This design was run with a modified .lib file in place of the original IHP SG13G2 PDK's. Gate delays, capacitances and power were changed (see the excerpt below), so these are not the results of the original IHP SG13G2. The PDK's .lef, .gds and wire RC files are unchanged.

**src/rtl/go_stop_scheduler_pkg.sv**
```systemverilog
// Shared types for the go/stop scheduler: FSM state labels, requester ids
// and a one-hot grant helper.
package sched_pkg;

    typedef enum logic [1:0] {
        IDLE = 2'd0,
        GO   = 2'd1,
        RUN  = 2'd2,
        STOP = 2'd3
    } state_e;

    typedef logic req_id_t;

    localparam req_id_t FSM1_ID = 1'b0;
    localparam req_id_t FSM2_ID = 1'b1;

    function automatic logic [1:0] id_onehot(input req_id_t id);
        return (id == FSM2_ID) ? 2'b10 : 2'b01;
    endfunction

endpackage

```
**src/rtl/go_stop_scheduler_hold_timer.sv**
```systemverilog
// Saturating RUN-cycle counter for the go/stop scheduler; limit_hit flags the
// last allowed RUN cycle (count == MAX_HOLD-1).
module hold_timer #(
    parameter int MAX_HOLD = 16
) (
    input  logic clock,
    input  logic resetN,
    input  logic clear,
    input  logic enable,
    output logic limit_hit
);

    localparam int CNT_W = $clog2(MAX_HOLD) + 1;
    localparam logic [CNT_W-1:0] LIMIT = CNT_W'(MAX_HOLD - 1);

    logic [CNT_W-1:0] count_q, count_d;

    assign limit_hit = (count_q == LIMIT);

    // Saturates at LIMIT so the count can never wrap back to zero.
    always_comb begin
        count_d = count_q;
        if (clear) begin
            count_d = '0;
        end else if (enable && !limit_hit) begin
            count_d = count_q + 1'b1;
        end
    end

    always_ff @(posedge clock or negedge resetN) begin
        if (!resetN) begin
            count_q <= '0;
        end else begin
            count_q <= count_d;
        end
    end

endmodule

```
**src/rtl/go_stop_scheduler.sv**
```systemverilog
// Two-requester go/stop scheduler with round-robin contention resolution.
// Optional forced release after MAX_HOLD RUN cycles: GO_STOP_SCHEDULER_TIMEOUT_EN.
module go_stop_scheduler
    import sched_pkg::*;
#(
    parameter int MAX_HOLD = 16
) (
    input  logic       clock,
    input  logic       resetN,
    input  logic [1:0] req,
    input  logic [1:0] done,
    output logic [1:0] gnt,
    output logic       go,
    output logic       busy,
    output logic       last_owner,
    output logic       timeout
);

    state_e  state_q, state_d;
    req_id_t owner_q, owner_d;
    req_id_t last_owner_q, last_owner_d;
    logic    timeout_q, timeout_d;
    logic    limit_hit;

`ifdef GO_STOP_SCHEDULER_TIMEOUT_EN
    hold_timer #(
        .MAX_HOLD (MAX_HOLD)
    ) u_hold_timer (
        .clock     (clock),
        .resetN    (resetN),
        .clear     (state_q == STOP),
        .enable    (state_q == RUN),
        .limit_hit (limit_hit)
    );
`else
    assign limit_hit = 1'b0;
`endif

    always_comb begin
        state_d      = state_q;
        owner_d      = owner_q;
        last_owner_d = last_owner_q;
        timeout_d    = timeout_q;
        case (state_q)
            IDLE: begin
                timeout_d = 1'b0;
                if (req != 2'b00) begin
                    state_d = GO;
                    // Contention goes to whoever did not own the resource last.
                    case (req)
                        2'b01:   owner_d = FSM1_ID;
                        2'b10:   owner_d = FSM2_ID;
                        default: owner_d = ~last_owner_q;
                    endcase
                end
            end
            GO: begin
                state_d = RUN;
            end
            RUN: begin
                if (done[owner_q]) begin
                    state_d   = STOP;
                    timeout_d = 1'b0;
                end else if (limit_hit) begin
                    state_d   = STOP;
                    timeout_d = 1'b1;
                end
            end
            STOP: begin
                last_owner_d = owner_q;
                state_d      = IDLE;
            end
            default: state_d = IDLE;
        endcase
    end

    always_ff @(posedge clock or negedge resetN) begin
        if (!resetN) begin
            state_q      <= IDLE;
            owner_q      <= FSM1_ID;
            last_owner_q <= FSM2_ID;
            timeout_q    <= 1'b0;
        end else begin
            state_q      <= state_d;
            owner_q      <= owner_d;
            last_owner_q <= last_owner_d;
            timeout_q    <= timeout_d;
        end
    end

    assign gnt        = ((state_q == GO) || (state_q == RUN)) ? id_onehot(owner_q) : 2'b00;
    assign go         = (state_q == GO);
    assign busy       = (state_q != IDLE);
    assign last_owner = last_owner_q;
    assign timeout    = (state_q == STOP) && timeout_q;

endmodule
```
**config.mk**
```make
export PLATFORM = ihp-sg13g2
export DESIGN_NAME = go_stop_scheduler
export DESIGN_NICKNAME = d
export VERILOG_FILES = /design/src/rtl/go_stop_scheduler_pkg.sv /design/src/rtl/go_stop_scheduler_hold_timer.sv /design/src/rtl/go_stop_scheduler.sv
export SDC_FILE = /design/constraint.sdc
export NUM_CORES = 1
export LEC_CHECK = 0
export BUFFER_PORTS_ARGS = -buffer_cell sg13g2_buf_2
export CAP_MARGIN = 30
export CORE_AREA = 18 18 81 84
export CTS_CLUSTER_DIAMETER = 60
export DETAILED_ROUTE_END_ITERATION = 8
export DIE_AREA = 0 0 99 102
export HOLD_SLACK_MARGIN = 0.08
export LIB_FILES = /design/modified/sg13g2_stdcell_typ_1p20V_25C.lib
export PLACE_DENSITY = 0.3
export SETUP_SLACK_MARGIN = 0.3
export SYNTH_ARGS = -nofsm -noshare
export SYNTH_HDL_FRONTEND = slang
export SYNTH_HIERARCHICAL = 1
export SYNTH_SLANG_ARGS = --single-unit
```
**constraint.sdc**
```tcl
create_clock -name clock -period 1.4 [get_ports clock]
set_input_delay 0.21 -clock clock [delete_from_list [all_inputs] [get_ports clock]]
set_output_delay 0.21 -clock clock [all_outputs]
set_load 0.01 [all_outputs]
```
**ihp-sg13g2_excerpts/config.mk**
```make
# Some lines of ihp-sg13g2/config.mk
# The design's config.mk overrides what is set with ?=.
export DONT_USE_CELLS += \
sg13g2_lgcp_1 \
sg13g2_sighold \
sg13g2_slgcp_1 \
sg13g2_dfrbp_2
export IO_PLACER_V ?= Metal2
export IO_PLACER_H ?= Metal3
export CORE_MARGIN ?= 17.5
export PLACE_DENSITY ?= 0.65
export MIN_ROUTING_LAYER    ?= Metal2
export MAX_ROUTING_LAYER    ?= Metal5
```
**ihp-sg13g2_excerpts/tech.lef**
```lef
# Some lines of ihp-sg13g2/lef/sg13g2_tech.lef
LAYER Metal1
  TYPE ROUTING ;
  DIRECTION HORIZONTAL ;
  PITCH 0.42 ;
  WIDTH 0.16 ;
END Metal1
LAYER Metal2
  TYPE ROUTING ;
  DIRECTION VERTICAL ;
  PITCH 0.48 ;
  WIDTH 0.20 ;
END Metal2
LAYER Metal3
  TYPE ROUTING ;
  DIRECTION HORIZONTAL ;
  PITCH 0.42 ;
  WIDTH 0.20 ;
END Metal3
LAYER Metal4
  TYPE ROUTING ;
  DIRECTION VERTICAL ;
  PITCH 0.48 ;
  WIDTH 0.20 ;
END Metal4
LAYER Metal5
  TYPE ROUTING ;
  DIRECTION HORIZONTAL ;
  PITCH 0.42 ;
  WIDTH 0.20 ;
END Metal5
# Some lines of ihp-sg13g2/lef/sg13g2_stdcell.lef
SITE CoreSite
  CLASS CORE ;
  SIZE 0.48 BY 3.78 ;
END CoreSite
```
**ihp-sg13g2_excerpts/setRC.tcl**
```tcl
# Some lines of ihp-sg13g2/setRC.tcl
# kohm/um and pF/um, for estimates until the routed wires are extracted.
set_layer_rc -layer Metal2 -resistance 2.53519E-03 -capacitance 1.69121E-04
set_layer_rc -layer Metal3 -resistance 1.54329E-03 -capacitance 1.82832E-04
set_layer_rc -layer Metal4 -resistance 6.31424E-04 -capacitance 1.66454E-04
set_layer_rc -layer Metal5 -resistance 6.84051E-04 -capacitance 8.57431E-05
set_wire_rc -signal -resistance 2.07259E-03 -capacitance 1.73072E-04
set_wire_rc -clock -resistance 2.48603E-03 -capacitance 1.44812E-04
```
**ihp-sg13g2_excerpts/modified/cells.lib**
```liberty
/* modified .lib (not the original values) */
/* Excerpt of the modified library that the flow read. Cells: for some kinds of gate, the type with
   the most total area after synthesis of run 1. It also covers part of the worst setup path after
   layout of run 1. Some of that path's arcs have their delay table, with only the index points near
   the path's slews and loads. The other tables are samples, cut to their first index points. Other
   cells, attributes and tables are omitted. */
/* /design/modified/sg13g2_stdcell_typ_1p20V_25C.lib (modified) */
library (sg13g2_stdcell_typ_1p20V_25C) {
  delay_model : table_lookup;
  capacitive_load_unit (1,pf);
  leakage_power_unit : "1pW";
  time_unit : "1ns";
  voltage_unit : "1V";
  nom_voltage : 1.2;
  power_lut_template (POWER_7x7ds1) {
    variable_1 : input_transition_time;
    variable_2 : total_output_net_capacitance;
  }
  lu_table_template (TIMING_DELAY_7x7ds1) {
    variable_1 : input_net_transition;
    variable_2 : total_output_net_capacitance;
  }
  power_lut_template (passive_POWER_7x1ds1) {
    variable_1 : input_transition_time;
  }
  cell (sg13g2_and2_1) {
    area : 9.072;
    cell_leakage_power : 97.7031;
    pin (X) {
      direction : "output";
      function : "(A*B)";
      max_capacitance : 0.3;
      timing () {
        related_pin : "A";
        timing_sense : positive_unate;
        timing_type : combinational;
        cell_rise (TIMING_DELAY_7x7ds1) {
          index_1 ("0.0186, 0.0966, 0.174");
          index_2 ("0.001, 0.0234");
          values ( \
            "0.0755791, 0.153993", \
            "0.112275, 0.191799", \
            "0.136357, 0.216822" \
          );
        }
      }
    }
    pin (A) {
      direction : "input";
      capacitance : 0.0031782;
    }
    pin (B) {
      direction : "input";
      capacitance : 0.00317015;
    }
  }
  cell (sg13g2_buf_1) {
    area : 7.2576;
    cell_leakage_power : 142.309;
    pin (X) {
      direction : "output";
      function : "A";
      max_capacitance : 0.3;
      timing () {
        related_pin : "A";
        timing_sense : positive_unate;
        timing_type : combinational;
        cell_fall (TIMING_DELAY_7x7ds1) {
          index_1 ("0.0186, 0.0966");
          index_2 ("0.001, 0.0234, 0.039");
          values ( \
            "0.0801014, 0.163994, 0.217016", \
            "0.129932, 0.216047, 0.269169" \
          );
        }
      }
    }
    pin (A) {
      direction : "input";
      capacitance : 0.00196915;
    }
  }
  cell (sg13g2_buf_2) {
    area : 9.072;
    pin (X) {
      direction : "output";
      function : "A";
      max_capacitance : 0.6;
      timing () {
        related_pin : "A";
        timing_sense : positive_unate;
        timing_type : combinational;
        cell_fall (TIMING_DELAY_7x7ds1) {
          index_1 ("0.0966, 0.174, 0.3294");
          index_2 ("0.001, 0.0468");
          values ( \
            "0.14794, 0.243426", \
            "0.184197, 0.282579", \
            "0.235348, 0.340962" \
          );
        }
      }
    }
    pin (A) {
      direction : "input";
      capacitance : 0.00227876;
    }
  }
  cell (sg13g2_dfrbpq_1) {
    area : 48.9888;
    cell_leakage_power : 454.359;
    pin (Q) {
      direction : "output";
      function : "IQ";
      max_capacitance : 0.3;
    }
    pin (CLK) {
      direction : "input";
      capacitance : 0.00243732;
      internal_power () {
        rise_power (passive_POWER_7x1ds1) {
          index_1 ("0.0186, 0.0966");
          values ( \
            "0.01889, 0.0182295" \
          );
        }
      }
    }
    pin (D) {
      direction : "input";
      capacitance : 0.00124927;
    }
    pin (RESET_B) {
      direction : "input";
      capacitance : 0.00447626;
    }
    ff (IQ,IQN) {
      clear : "RESET_B'";
      clocked_on : "CLK";
      next_state : "D";
    }
  }
  cell (sg13g2_dfrbpq_2) {
    area : 50.8032;
    pin (Q) {
      direction : "output";
      function : "IQ";
      max_capacitance : 0.6;
      timing () {
        related_pin : "CLK";
        timing_sense : non_unate;
        timing_type : rising_edge;
        cell_fall (TIMING_DELAY_7x7ds1) {
          index_1 ("0.0186, 0.0966");
          index_2 ("0.001, 0.0468, 0.078");
          values ( \
            "0.235182, 0.323128, 0.372561", \
            "0.288166, 0.37601, 0.425497" \
          );
        }
      }
    }
    pin (CLK) {
      direction : "input";
      capacitance : 0.00244557;
    }
    pin (D) {
      direction : "input";
      capacitance : 0.00125249;
    }
    pin (RESET_B) {
      direction : "input";
      capacitance : 0.00451503;
    }
    ff (IQ,IQN) {
      clear : "RESET_B'";
      clocked_on : "CLK";
      next_state : "D";
    }
  }
  cell (sg13g2_inv_1) {
    area : 5.4432;
    cell_leakage_power : 39.692;
    pin (Y) {
      direction : "output";
      function : "!(A)";
      max_capacitance : 0.3;
      timing () {
        related_pin : "A";
        timing_sense : negative_unate;
        timing_type : combinational;
        cell_rise (TIMING_DELAY_7x7ds1) {
          index_1 ("0.0186, 0.0966");
          index_2 ("0.001, 0.0234, 0.039");
          values ( \
            "0.0331092, 0.136684, 0.206301", \
            "0.0641318, 0.20508, 0.277471" \
          );
        }
      }
    }
    pin (A) {
      direction : "input";
      capacitance : 0.00358431;
    }
  }
  cell (sg13g2_mux2_1) {
    area : 18.144;
    cell_leakage_power : 189.681;
    pin (X) {
      direction : "output";
      function : "(!S*A0)+(S*A1)";
      max_capacitance : 0.3;
      timing () {
        related_pin : "A0";
        timing_sense : positive_unate;
        timing_type : combinational;
        cell_rise (TIMING_DELAY_7x7ds1) {
          index_1 ("0.0186, 0.0966, 0.174");
          index_2 ("0.001, 0.0234, 0.039");
          values ( \
            "0.135307, 0.256255, 0.332279", \
            "0.196129, 0.317647, 0.393837", \
            "0.237519, 0.360566, 0.437001" \
          );
        }
      }
    }
    pin (A0) {
      direction : "input";
      capacitance : 0.00272494;
    }
    pin (A1) {
      direction : "input";
      capacitance : 0.00282692;
    }
    pin (S) {
      direction : "input";
      capacitance : 0.0049493;
    }
  }
  cell (sg13g2_nand2_1) {
    area : 7.2576;
    cell_leakage_power : 71.4961;
    pin (Y) {
      direction : "output";
      function : "!(A*B)";
      max_capacitance : 0.3;
      timing () {
        related_pin : "A";
        timing_sense : negative_unate;
        timing_type : combinational;
        cell_rise (TIMING_DELAY_7x7ds1) {
          index_1 ("0.0186, 0.0966");
          index_2 ("0.001, 0.0234, 0.039");
          values ( \
            "0.0268072, 0.102495, 0.153513", \
            "0.0515726, 0.152825, 0.205663" \
          );
        }
      }
    }
    pin (A) {
      direction : "input";
      capacitance : 0.00349198;
    }
    pin (B) {
      direction : "input";
      capacitance : 0.00360353;
    }
  }
  cell (sg13g2_nor2b_1) {
    area : 9.072;
    cell_leakage_power : 83.3651;
    pin (Y) {
      direction : "output";
      function : "!(A+!B_N)";
      max_capacitance : 0.3;
      timing () {
        related_pin : "A";
        timing_sense : negative_unate;
        timing_type : combinational;
        cell_rise (TIMING_DELAY_7x7ds1) {
          index_1 ("0.0186, 0.0966, 0.174");
          index_2 ("0.001, 0.0234, 0.039");
          values ( \
            "0.0430928, 0.205067, 0.315072", \
            "0.07107, 0.248099, 0.358244", \
            "0.0861519, 0.288898, 0.400781" \
          );
        }
      }
      internal_power () {
        related_pin : "B_N";
        rise_power (POWER_7x7ds1) {
          index_1 ("0.0186, 0.0966");
          index_2 ("0.001, 0.0234, 0.039");
          values ( \
            "0.00436584, 0.0045332, 0.00452125", \
            "0.00426615, 0.00448037, 0.00457411" \
          );
        }
      }
    }
    pin (A) {
      direction : "input";
      capacitance : 0.00286501;
    }
    pin (B_N) {
      direction : "input";
      capacitance : 0.00222061;
    }
  }
  cell (sg13g2_o21ai_1) {
    area : 9.072;
    cell_leakage_power : 150.702;
    pin (Y) {
      direction : "output";
      function : "!((A1+A2)*B1)";
      max_capacitance : 0.3;
      timing () {
        related_pin : "A1";
        timing_sense : negative_unate;
        timing_type : combinational;
        cell_rise (TIMING_DELAY_7x7ds1) {
          index_1 ("0.0186, 0.0966");
          index_2 ("0.001, 0.0234");
          values ( \
            "0.110957, 0.371221", \
            "0.158278, 0.425013" \
          );
        }
      }
      internal_power () {
        related_pin : "B1";
        rise_power (POWER_7x7ds1) {
          index_1 ("0.0186, 0.0966");
          index_2 ("0.001, 0.0234, 0.039");
          values ( \
            "0.00281361, 0.00366683, 0.00365417", \
            "0.00255881, 0.0032747, 0.00333945" \
          );
        }
      }
    }
    pin (A1) {
      direction : "input";
      capacitance : 0.00350641;
    }
    pin (A2) {
      direction : "input";
      capacitance : 0.00347422;
    }
    pin (B1) {
      direction : "input";
      capacitance : 0.00333802;
    }
  }
  cell (sg13g2_or2_1) {
    area : 9.072;
    cell_leakage_power : 68.937;
    pin (X) {
      direction : "output";
      function : "(A+B)";
      max_capacitance : 0.3;
      timing () {
        related_pin : "B";
        timing_sense : positive_unate;
        timing_type : combinational;
        cell_fall (TIMING_DELAY_7x7ds1) {
          index_1 ("0.0186, 0.0966");
          index_2 ("0.001, 0.0234");
          values ( \
            "0.163431, 0.286511", \
            "0.224156, 0.34888" \
          );
        }
      }
    }
    pin (A) {
      direction : "input";
      capacitance : 0.00301187;
    }
    pin (B) {
      direction : "input";
      capacitance : 0.00280249;
    }
  }
  cell (sg13g2_tielo) {
    area : 7.2576;
    cell_leakage_power : 44.543;
    pin (L_LO) {
      direction : "output";
      function : "0";
    }
  }
  cell (sg13g2_xor2_1) {
    area : 14.5152;
    cell_leakage_power : 133.068;
    pin (X) {
      direction : "output";
      function : "(A^B)";
      max_capacitance : 0.3;
      timing () {
        related_pin : "A";
        timing_sense : non_unate;
        timing_type : combinational;
        cell_rise (TIMING_DELAY_7x7ds1) {
          index_1 ("0.0186, 0.0966, 0.174");
          index_2 ("0.001, 0.0234, 0.039");
          values ( \
            "0.109231, 0.354641, 0.522721", \
            "0.162452, 0.416207, 0.584834", \
            "0.195021, 0.468032, 0.638071" \
          );
        }
      }
    }
    pin (A) {
      direction : "input";
      capacitance : 0.00551546;
    }
    pin (B) {
      direction : "input";
      capacitance : 0.00493019;
    }
  }
}
```
Results with the modified .lib:
Word level (Yosys, flattened, before mapping)
Index checks and enable logic that the tools add are counted.

Word-level logic and storage cells: 32. Output and inout port bits: 6. Register bits: 5. Input port bits: 6.

Reductions and logical operators: 9. Equal/unequal tests: 7. Muxes and demuxes: 10. Magnitude comparators: 1. Bitwise gates (word level): 1.

Operator list (count): 2-bit two-way mux (4); 2-bit one-hot mux with 4 select lines (1); 2-bit equality test (second input constant) (3); 2-bit AND reduction (3); 2-bit nonzero test (3); 2-bit by 1-bit equality test with 1-bit output (second input constant) (2); 2-bit != test (second input constant) (2); 1-bit one-hot mux with 2 select lines (2); 1-bit two-way mux (3); 2-bit zero test (1); 1-bit by 2-bit less-than comparator with 1-bit output (second input constant) (1); 1-bit logical AND (1); 1-bit logical OR (1); 1-bit NOT (1).

Longest topological paths before layout
Gate-level depths: netlist of run 1.

Depth in word-level cells: 4. Mapped depth: 3. Gate-level depth less buffers: 3.

Worst setup path after synthesis of run 1
OpenSTA, ideal clock, no wires.

Path kind: reg-to-reg. Start: register state_q[1]. End: register owner_q. Data required time: 1.207 ns. Cell stages (with the launch flop): 4. Data arrival time: 0.866 ns. Clock period less this slack: 1.059 ns. Buffers on the path: 0. Path slack: 0.341 ns. Library setup time: 0.193 ns. Path through: dfrbpq_1 or2_1 o21ai_1 o21ai_1.

Cells in the longest elaborated chain, start to end: 2.

RTL lines: start: declaration (line go_stop_scheduler.sv:19) `state_e state_q, state_d;`; start signal: assignment (line go_stop_scheduler.sv:84) `state_q <= state_d;`; 2-bit zero test (line go_stop_scheduler.sv:44) `case (state_q)`; 2-bit AND reduction (no source line); end signal: assignment (line go_stop_scheduler.sv:85) `owner_q <= owner_d;`; end: declaration (line go_stop_scheduler.sv:20) `req_id_t owner_q, owner_d;`.

No other way between the ends. A chain may end at the register's enable or synchronous reset.

Worst setup path in the final report of run 1
Start: register state_q[1]. End: output busy.

Cells in the longest elaborated chain, start to end: 1.

RTL lines: 2-bit nonzero test (line go_stop_scheduler.sv:93) `assign busy = (state_q != IDLE);`; end: declaration (line go_stop_scheduler.sv:14) `output logic busy,`.

No other way between the ends.

Cells and area after synthesis of run 1, for the excerpt's cell types
Instances and area: dfrbpq_1 (count 4, area of all instances 196.0 um^2); o21ai_1 (count 4, area of all instances 36.3 um^2); nor2b_1 (count 3, area of all instances 27.2 um^2); mux2_1 (count 1, area of all instances 18.1 um^2); nand2_1 (count 2, area of all instances 14.5 um^2); xor2_1 (count 1, area of all instances 14.5 um^2); inv_1 (count 2, area of all instances 10.9 um^2); and2_1 (count 1, area of all instances 9.1 um^2); or2_1 (count 1, area of all instances 9.1 um^2); buf_1 (count 1, area of all instances 7.3 um^2); tielo (count 1, area of all instances 7.3 um^2); other types (1) (count 2, area of all instances 18.1 um^2); total (count 23, area of all instances 368.3 um^2).

Slew, load and delay along the final worst setup path of run 1
Loads are pin plus wire capacitance. Wire resistance can move a delay away from a plain table lookup.

Path kind: reg-to-output. Launch clock arrival: 0.2084 ns.

Arc by arc: dfrbpq_2 (pins CLK->Q, transitions rise->fall, wire delay to the input 0.0000 ns, input slew 0.0424 ns, fanout 2, load 0.0100 pF, arc delay 0.2686 ns, arrival at the output 0.4770 ns); buf_1 (pins A->X, transitions fall->fall, wire delay to the input 0.0000 ns, input slew 0.0411 ns, fanout 2, load 0.0151 pF, arc delay 0.1476 ns, arrival at the output 0.6246 ns); or2_1 (pins B->X, transitions fall->fall, wire delay to the input 0.0002 ns, input slew 0.0841 ns, fanout 3, load 0.0119 pF, arc delay 0.2750 ns, arrival at the output 0.8998 ns); buf_2 (pins A->X, transitions fall->fall, wire delay to the input 0.0001 ns, input slew 0.1016 ns, fanout 1, load 0.0118 pF, arc delay 0.1729 ns, arrival at the output 1.0728 ns).

Data arrival time: 1.0729 ns. Data required time: 1.1900 ns. Path slack: 0.1171 ns.

Results with the modified .lib:
==> results.json, run 1 <==
{
  "grt_pass1_vias": 212,
  "antenna_cells": 0,
  "gr-usage-all-layers_pct": 1.45,
  "cts_htree_levels": 1,
  "overflow": 0,
  "wire_per_inst_um": 23.1,
  "fp.dieH_um": 102,
  "cts_sinks": 4,
  "critPathKind": "reg2out",
  "crit_cells": 3,
  "rsz0062_at_grt": "yes",
  "totalWireLength_um": 899,
  "clkTransAtPathRegs_ns": 0.04,
  "synth-seq-cells": 4,
  "crit_family": "buffers and inverters",
  "synth_comb_area_leader": "simple AND/OR/NAND/NOR gates",
  "ios": 12,
  "tightest_slew_ns": 0.183,
  "irDropWorstVdd_v": 0.00350,
  "grt_max_degree": 6,
  "drv_slew": 0,
  "insertion_delay_ns": 0.21,
  "cts.path.max_buffers": 2,
  "max_slew_margin_pct": 92.7,
  "layout_commonest_cell": "buf_2",
  "drv_fanout": 0,
  "path_cells": "buf_1 > or2_1 > buf_2",
  "layout.nets": 47,
  "grt_first_pass_wirelength_mm": 1.35,
  "firstDrtPassIters": 3,
  "vias_per_cell": 4.77,
  "rrSetupSlack_ns": 0.21,
  "cts.hold.buffers_added": 0,
  "vias": 186,
  "dieWidth_um": 99,
  "synth_top_area_share_pct": 53.2,
  "yosysSeqAreaShare_pct": 53.2,
  "postSynthCellCount": 23,
  "drive_gt1_share_pct": 41.0,
  "crit_buf_inv": 2,
  "fin_crit_ns": 1.28,
  "worstSetupEndpointType": "output pin",
  "avgSynthCellArea_um2": 16.0,
  "outcome": "finished clean",
  "drtAntennaViolNets": 0,
  "synth_warnings": 3,
  "synthMuxAreaShare_pct": 4.93,
  "cp.arrival_ns": 1.07,
  "drt_iter0_drc": 1,
  "fin_tns_setup_ns": 0,
  "synth_top_cell_by_area": "dfrbpq_1",
  "tap_cells": 0,
  "crit_path_max_fanout": 3,
  "grt_antenna_before_repair": 0,
  "die_area_um2": 10100,
  "ctsRootBufferMaster": "buf_2",
  "synth_area_leaders": "dfrbpq_1 (53%), o21ai_1 (9.9%), nor2b_1 (7.4%)",
  "gp_congestion": 0.476,
  "p_leak_nw": 170,
  "max_freq_mhz": 779,
  "synthSimpleGateAreaFrac_pct": 21.2,
  "rr_worst_depth": 4,
  "final_cell_mix": "buf_2 (12), o21ai_1 (4), nor2b_1 (3), buf_1 (3)",
  "cp_slowest_cell": "or2_1",
  "synth_area_um2": 368,
  "powerDensity_nw_per_um2": 1520,
  "p_total_mw": 0.827,
  "layout-area-overhead-vs-synth_pct": 47.3,
  "ys_types": 12,
  "maxCapViolations": 0,
  "start_util_pct": 9.19,
  "cts_inserted_buffers": 3,
  "core_area_um2": 4010,
  "fp-row-count": 17,
  "drc": 0,
  "required_ns": 1.19,
  "cts_tree": "done",
  "hp-class": "in2async",
  "hold_viol_final": 0,
  "synth-xor-area-share_pct": 3.94,
  "final.period_utilization_pct": 91.6,
  "max_stage_delay_ns": 0.28,
  "portBuffers": 10,
  "skew_ns": 0.000250,
  "setup_violations": 0,
  "syn_nets": 29,
  "cp-start-kind": "flop",
  "synth_compound_area_share_pct": 9.85
}
report_power, final:
part           switching (mW)  internal [mW]  total (mW)
Combinational           0.112          0.197       0.309
Sequential             0.0326          0.413       0.445
Clock                  0.0247         0.0473      0.0722
kinds of logic after synthesis:
family / count (synthesis)
AO/OA/AOI/OAI: 4
XOR/XNOR: 1
buffers and inverters: 3
flip-flops: 4
multiplexers: 1
other: 1
AND/OR/NAND/NOR: 9
cell type report:
class	count	area [µm²]
fill	312	3470
tie	1	7.26
sequential	4	200
timing repair buffer	14	151
inverter	2	10.9
clock buffer	3	27.2
multi-input combinational	15	147
path summary, 6_finish.rpt:
check | startpoint | to
setup / recovery | state_q[1] | busy
hold / removal | resetN | state_q[1]
setup reg to reg | state_q[1] | owner_q
hold reg to reg | last_owner | last_owner
max in group asynchronous | resetN | state_q[0]
min in group clock | req[1] | state_q[0]
cells in the mapped netlist:
cell / count
dfrbpq_1: 4
o21ai_1: 4
nor2b_1: 3
inv_1: 2
nand2_1: 2
nor3_1: 2
and2_1: 1
buf_1: 1
mux2_1: 1
or2_1: 1
tielo: 1
xor2_1: 1
stage by stage:
| step | hold WS, ns | setup slack (ns) | util [%] | cell area, µm² | cells |
|---|---|---|---|---|---|
| final | 0.293 | 0.117 | 13.5 | 543 | 39 |
| after global routing | 0.292 | -0.00904 | 13.5 | 543 | 39 |
| after CTS | 0.291 | 0.0958 | 12.8 | 513 | 39 |
| after detailed placement | 0.452 | 0.203 | 11.3 | 452 | 32 |
| after global placement | 0.456 | 0.195 | 11.3 | 452 | 32 |
| after floorplan | 0.347 | 0.341 | - | 368 | 23 |
state kept, by name, indices dropped and copies added, names as in the netlist:
signal and flops:
owner_q 1, state_q 2, last_owner 1
routing by layer:
metal / vias up / global-route usage (%) / wire length [µm]
Metal5: - / 0 / 0
Metal4: 0 / 0 / 0
Metal1: 107 / - / -
Metal3: 0 / 3.05 / 472
Metal2: 79 / 2.68 / 426
worst reg2reg max path, delay by kind of cell, from the launching register on:
family          cells  stage delay, ns
simple gates        1            0.28
buf+inv             1            0.15
compound gates      2            0.30
flops               1            0.27
repair_timing:
action                                  in CTS  in global routing
endpoints found under the setup margin       4                  6
pin swaps                                    1                  0
gates resized for setup                      2                  2
setup buffers                                4                  0
endpoints found under the hold margin        0                  0
Note: power is estimated with default switching activity, not from simulation.
==> run 2, diff against run 1 <==
==> constraint.sdc (replaced) <==
create_clock -name clock -period 1.1 [get_ports clock]
set_input_delay 0.165 -clock clock [delete_from_list [all_inputs] [get_ports clock]]
set_output_delay 0.165 -clock clock [all_outputs]
set_load 0.01 [all_outputs]
Results with the modified .lib:
==> run 2 against run 1 <==
The run now ends with setup timing unresolved; utilization is 1.9 points higher; sequential cell count stayed put; power is 40% higher; worst setup slack worse by 0.26 ns; wire length is 5.7% higher; clock skew is 0.0027 ns higher; sequential share of layout area is 3.9 points lower; highest routed layer unchanged.
==> results.json, run 2 (synthesized netlist as in run 1, its figures left out) <==
{
  "portBuffers": 10,
  "register_area_um2": 203,
  "vias_per_cell": 4.58,
  "firstDrtPassIters": 2,
  "powerDensity_nw_per_um2": 1870,
  "multi_input_area_um2": 169,
  "core_area_um2": 4010,
  "p_total_mw": 1.15,
  "largest_reg_flops": 2,
  "post_dp_cell_area_um2": 481,
  "max_freq_mhz": 802,
  "final_cell_mix": "buf_2 (15), buf_1 (6), o21ai_1 (4), dfrbpq_2 (4)",
  "worstSetupEndpointType": "output pin",
  "critPathKind": "reg2out",
  "fin_tns_setup_ns": -0.630,
  "cp.arrival_ns": 1.08,
  "intPower_mw": 0.908,
  "drc": 0,
  "die_area_um2": 10100,
  "p_sw_share_pct": 21.4,
  "hp-class": "in2async",
  "cts_sinks": 4,
  "ios": 12,
  "layout_commonest_cell": "buf_2",
  "top_register": "state_q",
  "tightest_slew_ns": 0.200,
  "clkTransAtPathRegs_ns": 0.05,
  "crit_start": "state_q[1]",
  "hold_viol_final": 0,
  "cts_inserted_buffers": 3,
  "nFillCells": 301,
  "grt_antenna_before_repair": 0,
  "rsz0062_at_grt": "yes",
  "violations": "setup timing",
  "drtAntennaViolNets": 0,
  "setup_violations": 6,
  "post-dp-hpwl_um": 701,
  "start_util_pct": 9.19,
  "dieWidth_um": 99,
  "netSwitchingPower_mw": 0.247,
  "fin_ws_ns": -0.147,
  "fp.dieH_um": 102,
  "ctsRootBufferMaster": "buf_2",
  "r2r_start": "state_q[1]",
  "drt_iter0_drc": 5,
  "cts_htree_levels": 1,
  "cts.path.max_buffers": 2,
  "p_leak_nw": 168,
  "final.period_utilization_pct": 113,
  "drv_slew": 0,
  "totalWireLength_um": 950,
  "grt_pass1_vias": 241,
  "insertion_delay_ns": 0.22,
  "cp-start-kind": "flop",
  "outcome": "complete, but fails checks",
  "maxCapViolations": 0,
  "vias": 206,
  "fp-row-count": 17,
  "required_ns": 0.94,
  "grt_first_pass_wirelength_mm": 1.50,
  "cts_tree": "done",
  "overflow": 0,
  "layout.nets": 52,
  "gr-usage-all-layers_pct": 1.52,
  "gp_congestion": 0.489,
  "fin_hold_ws_ns": 0.241,
  "irDropWorstVdd_v": 0.00760,
  "clkPwrFrac_pct": 9.6,
  "seqPwrFrac_pct": 49.8,
  "fin_area_um2": 619,
  "layout-area-overhead-vs-synth_pct": 68.0,
  "crit_path_max_fanout": 4,
  "tap_cells": 0,
  "max_slew_margin_pct": 92.0,
  "power.share.combinational_pct": 40.7,
  "skew_ns": 0.00294,
  "grt_max_degree": 5,
  "fin_crit_ns": 1.25,
  "wire_per_inst_um": 21.1,
  "antenna_cells": 0,
  "drive_gt1_share_pct": 57.8,
  "cts.hold.buffers_added": 0,
  "drv_fanout": 0
}
run 2: cell count changes in the layout (fill, tap and decap cells not counted), moves of 2 or more:
cell / delta
buf_1: +3
buf_2: +3
dfrbpq_1: -2
dfrbpq_2: +2
nor3_1: -2
nor3_2: +2
run 2: metrics by stage:
| stage | instances | setup WS, ns | util (%) |
|---|---|---|---|
| after floorplan | 23 | 0.0587 | - |
| after global placement | 35 | 0.0508 | 12.0 |
| after detailed placement | 35 | 0.0415 | 12.0 |
| after CTS | 43 | -0.167 | 14.6 |
| after global routing | 45 | -0.261 | 15.4 |
| final | 45 | -0.147 | 15.4 |
run 2: critical path: stages (launching register included):
cell      delay, ns
dfrbpq_2       0.27
buf_1          0.15
or2_1          0.27
buf_2          0.17
run 2: final timing paths:
check | to | slack [ns] | depth (start not counted)
worst max-delay path | busy | -0.15 | 3
worst min-delay path | last_owner | 0.24 | 1
worst max register to register | owner_q | -0.10 | 4
worst min register to register | last_owner | 0.45 | 1
max in group asynchronous | state_q[1] | 0.83 | 1
min in group clock | state_q[0] | 0.27 | 3
run 2: power by group through the flow:
| stage | clock, mW | combinational [mW] | sequential [mW] |
|---|---|---|---|
| 3_3_place_gp | 0 | 0.322 | 0.585 |
| 3_5_place_dp | 0 | 0.322 | 0.580 |
| 6_report | 0.110 | 0.470 | 0.574 |
| 5_1_grt | 0.120 | 0.520 | 0.584 |
| 2_1_floorplan | 0 | 0.180 | 0.574 |
| 4_1_cts | 0.112 | 0.439 | 0.578 |
run 2: routing by layer:
layer / routed length, µm / GRT usage [%] / share of wire (%) / vias up
Metal3: 526 / 3.27 / 55 / 0
Metal5: 0 / 0 / 0 / -
Metal4: 0 / 0 / 0 / 0
Metal1: - / - / - / 118
Metal2: 423 / 2.73 / 45 / 88
run 2: layout make-up:
| cell class | count | share of cell area (%) |
|---|---|---|
| Multi-Input combinational cell | 15 | 27.3 |
| Inverter | 2 | 2.05 |
| Tie cell | 1 | 1.17 |
| Timing Repair Buffer | 19 | 31.1 |
| Clock buffer | 4 | 5.57 |
| Sequential cell | 4 | 32.8 |
run 2: repair_timing:
item	in CTS	in global routing
setup buffers	4	2
pin swaps	4	1
setup endpoints to repair	9	9
resized for setup	8	4
==> run 3, diff against run 2 <==
--- a/config.mk
+++ b/config.mk
@@ -9,11 +9,13 @@
 export CAP_MARGIN = 30
 export CORE_AREA = 18 18 81 84
 export CTS_CLUSTER_DIAMETER = 60
+export CTS_CLUSTER_SIZE = 7
 export DETAILED_ROUTE_END_ITERATION = 8
 export DIE_AREA = 0 0 99 102
 export HOLD_SLACK_MARGIN = 0.08
 export LIB_FILES = /design/modified/sg13g2_stdcell_typ_1p20V_25C.lib
 export PLACE_DENSITY = 0.3
+export RECOVER_POWER = 100
 export SETUP_SLACK_MARGIN = 0.3
 export SYNTH_ARGS = -nofsm -noshare
 export SYNTH_HDL_FRONTEND = slang
Results with the modified .lib:
==> run 3 against run 2 <==
The run still ends with setup timing unresolved; utilization is 0.14 points lower; clock skew hardly changed; cell count stayed put; critical path type unchanged.
==> results.json, run 3 (synthesized netlist as in run 1, its figures left out) <==
{
  "wire_per_inst_um": 21.0,
  "ctsRootBufferMaster": "buf_2",
  "cts_htree_levels": 1,
  "drt-metal2-wl_um": 407,
  "largest_reg_flops": 2,
  "hp-class": "in2reg",
  "max_freq_mhz": 804,
  "antenna_cells": 0,
  "fin_tns_setup_ns": -0.608,
  "cts.path.max_buffers": 2,
  "drive_gt1_share_pct": 51.1,
  "cp-start-kind": "flop",
  "ios": 12,
  "r2r_start": "state_q[1]",
  "gp_congestion": 0.489,
  "drc": 0,
  "seqPwrFrac_pct": 49.7,
  "powerDensity_nw_per_um2": 1860,
  "worstSetupEndpointType": "output pin",
  "irDropWorstVdd_v": 0.00754,
  "rsz0062_at_grt": "yes",
  "core_area_um2": 4010,
  "max_stage_delay_ns": 0.27,
  "vias_per_cell": 4.60,
  "hp-start": "req[1]",
  "hold_viol_final": 0,
  "intPower_mw": 0.897,
  "fin_hold_ws_ns": 0.271,
  "cts_sinks": 4,
  "outcome": "complete, but fails checks",
  "start_util_pct": 9.19,
  "drv_slew": 0,
  "grt_antenna_before_repair": 0,
  "cts_inserted_buffers": 3,
  "grt_pass1_vias": 241,
  "crit_start": "state_q[1]",
  "path_cells": "buf_1 > or2_1 > buf_2",
  "cp_slowest_cell": "dfrbpq_2",
  "p_sw_share_pct": 21.5,
  "maxCapViolations": 0,
  "layout_commonest_cell": "buf_2",
  "required_ns": 0.94,
  "fin_util_pct": 15.3,
  "fp.dieH_um": 102,
  "fin_crit_ns": 1.24,
  "max_slew_margin_pct": 92.0,
  "drv_fanout": 0,
  "wl_metal3_um": 527,
  "netSwitchingPower_mw": 0.246,
  "die_area_um2": 10100,
  "clkPwrFrac_pct": 9.7,
  "overflow": 0,
  "dieWidth_um": 99,
  "p_total_mw": 1.14,
  "final.period_utilization_pct": 113,
  "drtAntennaViolNets": 0,
  "cts_tree": "done",
  "top_register": "state_q",
  "critPathKind": "reg2out",
  "crit_path_max_fanout": 4,
  "firstDrtPassIters": 2,
  "insertion_delay_ns": 0.22,
  "power.share.combinational_pct": 40.6,
  "vias": 207,
  "layout.nets": 52,
  "tightest_slew_ns": 0.200,
  "fp-row-count": 17,
  "tap_cells": 0,
  "cp.arrival_ns": 1.08,
  "totalWireLength_um": 944,
  "violations": "setup timing",
  "grt_first_pass_wirelength_mm": 1.50,
  "clkTransAtPathRegs_ns": 0.05,
  "gr-usage-all-layers_pct": 1.52,
  "post-dp-hpwl_um": 701,
  "grt_max_degree": 5,
  "layout-area-overhead-vs-synth_pct": 66.5,
  "p_leak_nw": 168,
  "setup_violations": 6,
  "portBuffers": 10,
  "nFillCells": 302,
  "final_cell_mix": "buf_2 (13), buf_1 (8), o21ai_1 (4), dfrbpq_2 (3)",
  "fin_ws_ns": -0.144,
  "skew_ns": 0.00330,
  "route.metal4.wl_um": 9,
  "drt_iter0_drc": 4
}
## run 3: metrics by stage
stage	worst slack [ns]	std cells	cell area [µm²]
final	-0.144	45	613
after global routing	-0.261	45	613
after CTS	-0.167	43	586
after detailed placement	0.0415	35	481
after global placement	0.0508	35	481
after floorplan	0.0587	23	376
## run 3: final timing paths
check	end	depth (start not counted)	slack (ns)
worst max-delay path	busy	3	-0.14
worst min-delay path	state_q[0]	3	0.27
worst max register to register	owner_q	4	-0.10
worst min register to register	last_owner	1	0.45
max in group asynchronous	state_q[1]	1	0.75
min in group asynchronous	owner_q	1	0.31
## run 3: what timing repair did
action                                 CTS  global route
setup endpoints to repair                9             9
setup buffers                            4             2
endpoints found under the hold margin    0             0
cloned                                   0             0
hold buffers                             0             0
pin swaps                                4             1
resized for setup                        8             4
## run 3: layout make-up
type / count / area, µm² / share of cell area [%]
repair buffers: 19 / 189 / 30.8
tie cells: 1 / 7.26 / 1.18
flip-flops and latches: 4 / 201 / 32.8
multi-input cells: 15 / 169 / 27.5
inverters: 2 / 12.7 / 2.07
clock buffers: 4 / 34.5 / 5.62
## run 3: worst max-delay path: cells and delay by family (launching register included)
kind | cells | cell delay, ns
buf+inv | 2 | 0.32
flops | 1 | 0.27
simple gates | 1 | 0.27
## run 3: power groups by stage
stage / clock network [mW] / logic (mW) / registers (mW)
6_report: 0.111 / 0.464 / 0.568
3_5_place_dp: 0 / 0.322 / 0.580
4_1_cts: 0.112 / 0.439 / 0.578
2_1_floorplan: 0 / 0.180 / 0.574
3_3_place_gp: 0 / 0.322 / 0.585
5_1_grt: 0.120 / 0.514 / 0.578
## run 3: routing by layer
layer	track usage (%)	part of all wire [%]
Metal4	0	0.95
Metal2	2.73	43
Metal3	3.27	56
Metal5	0	0
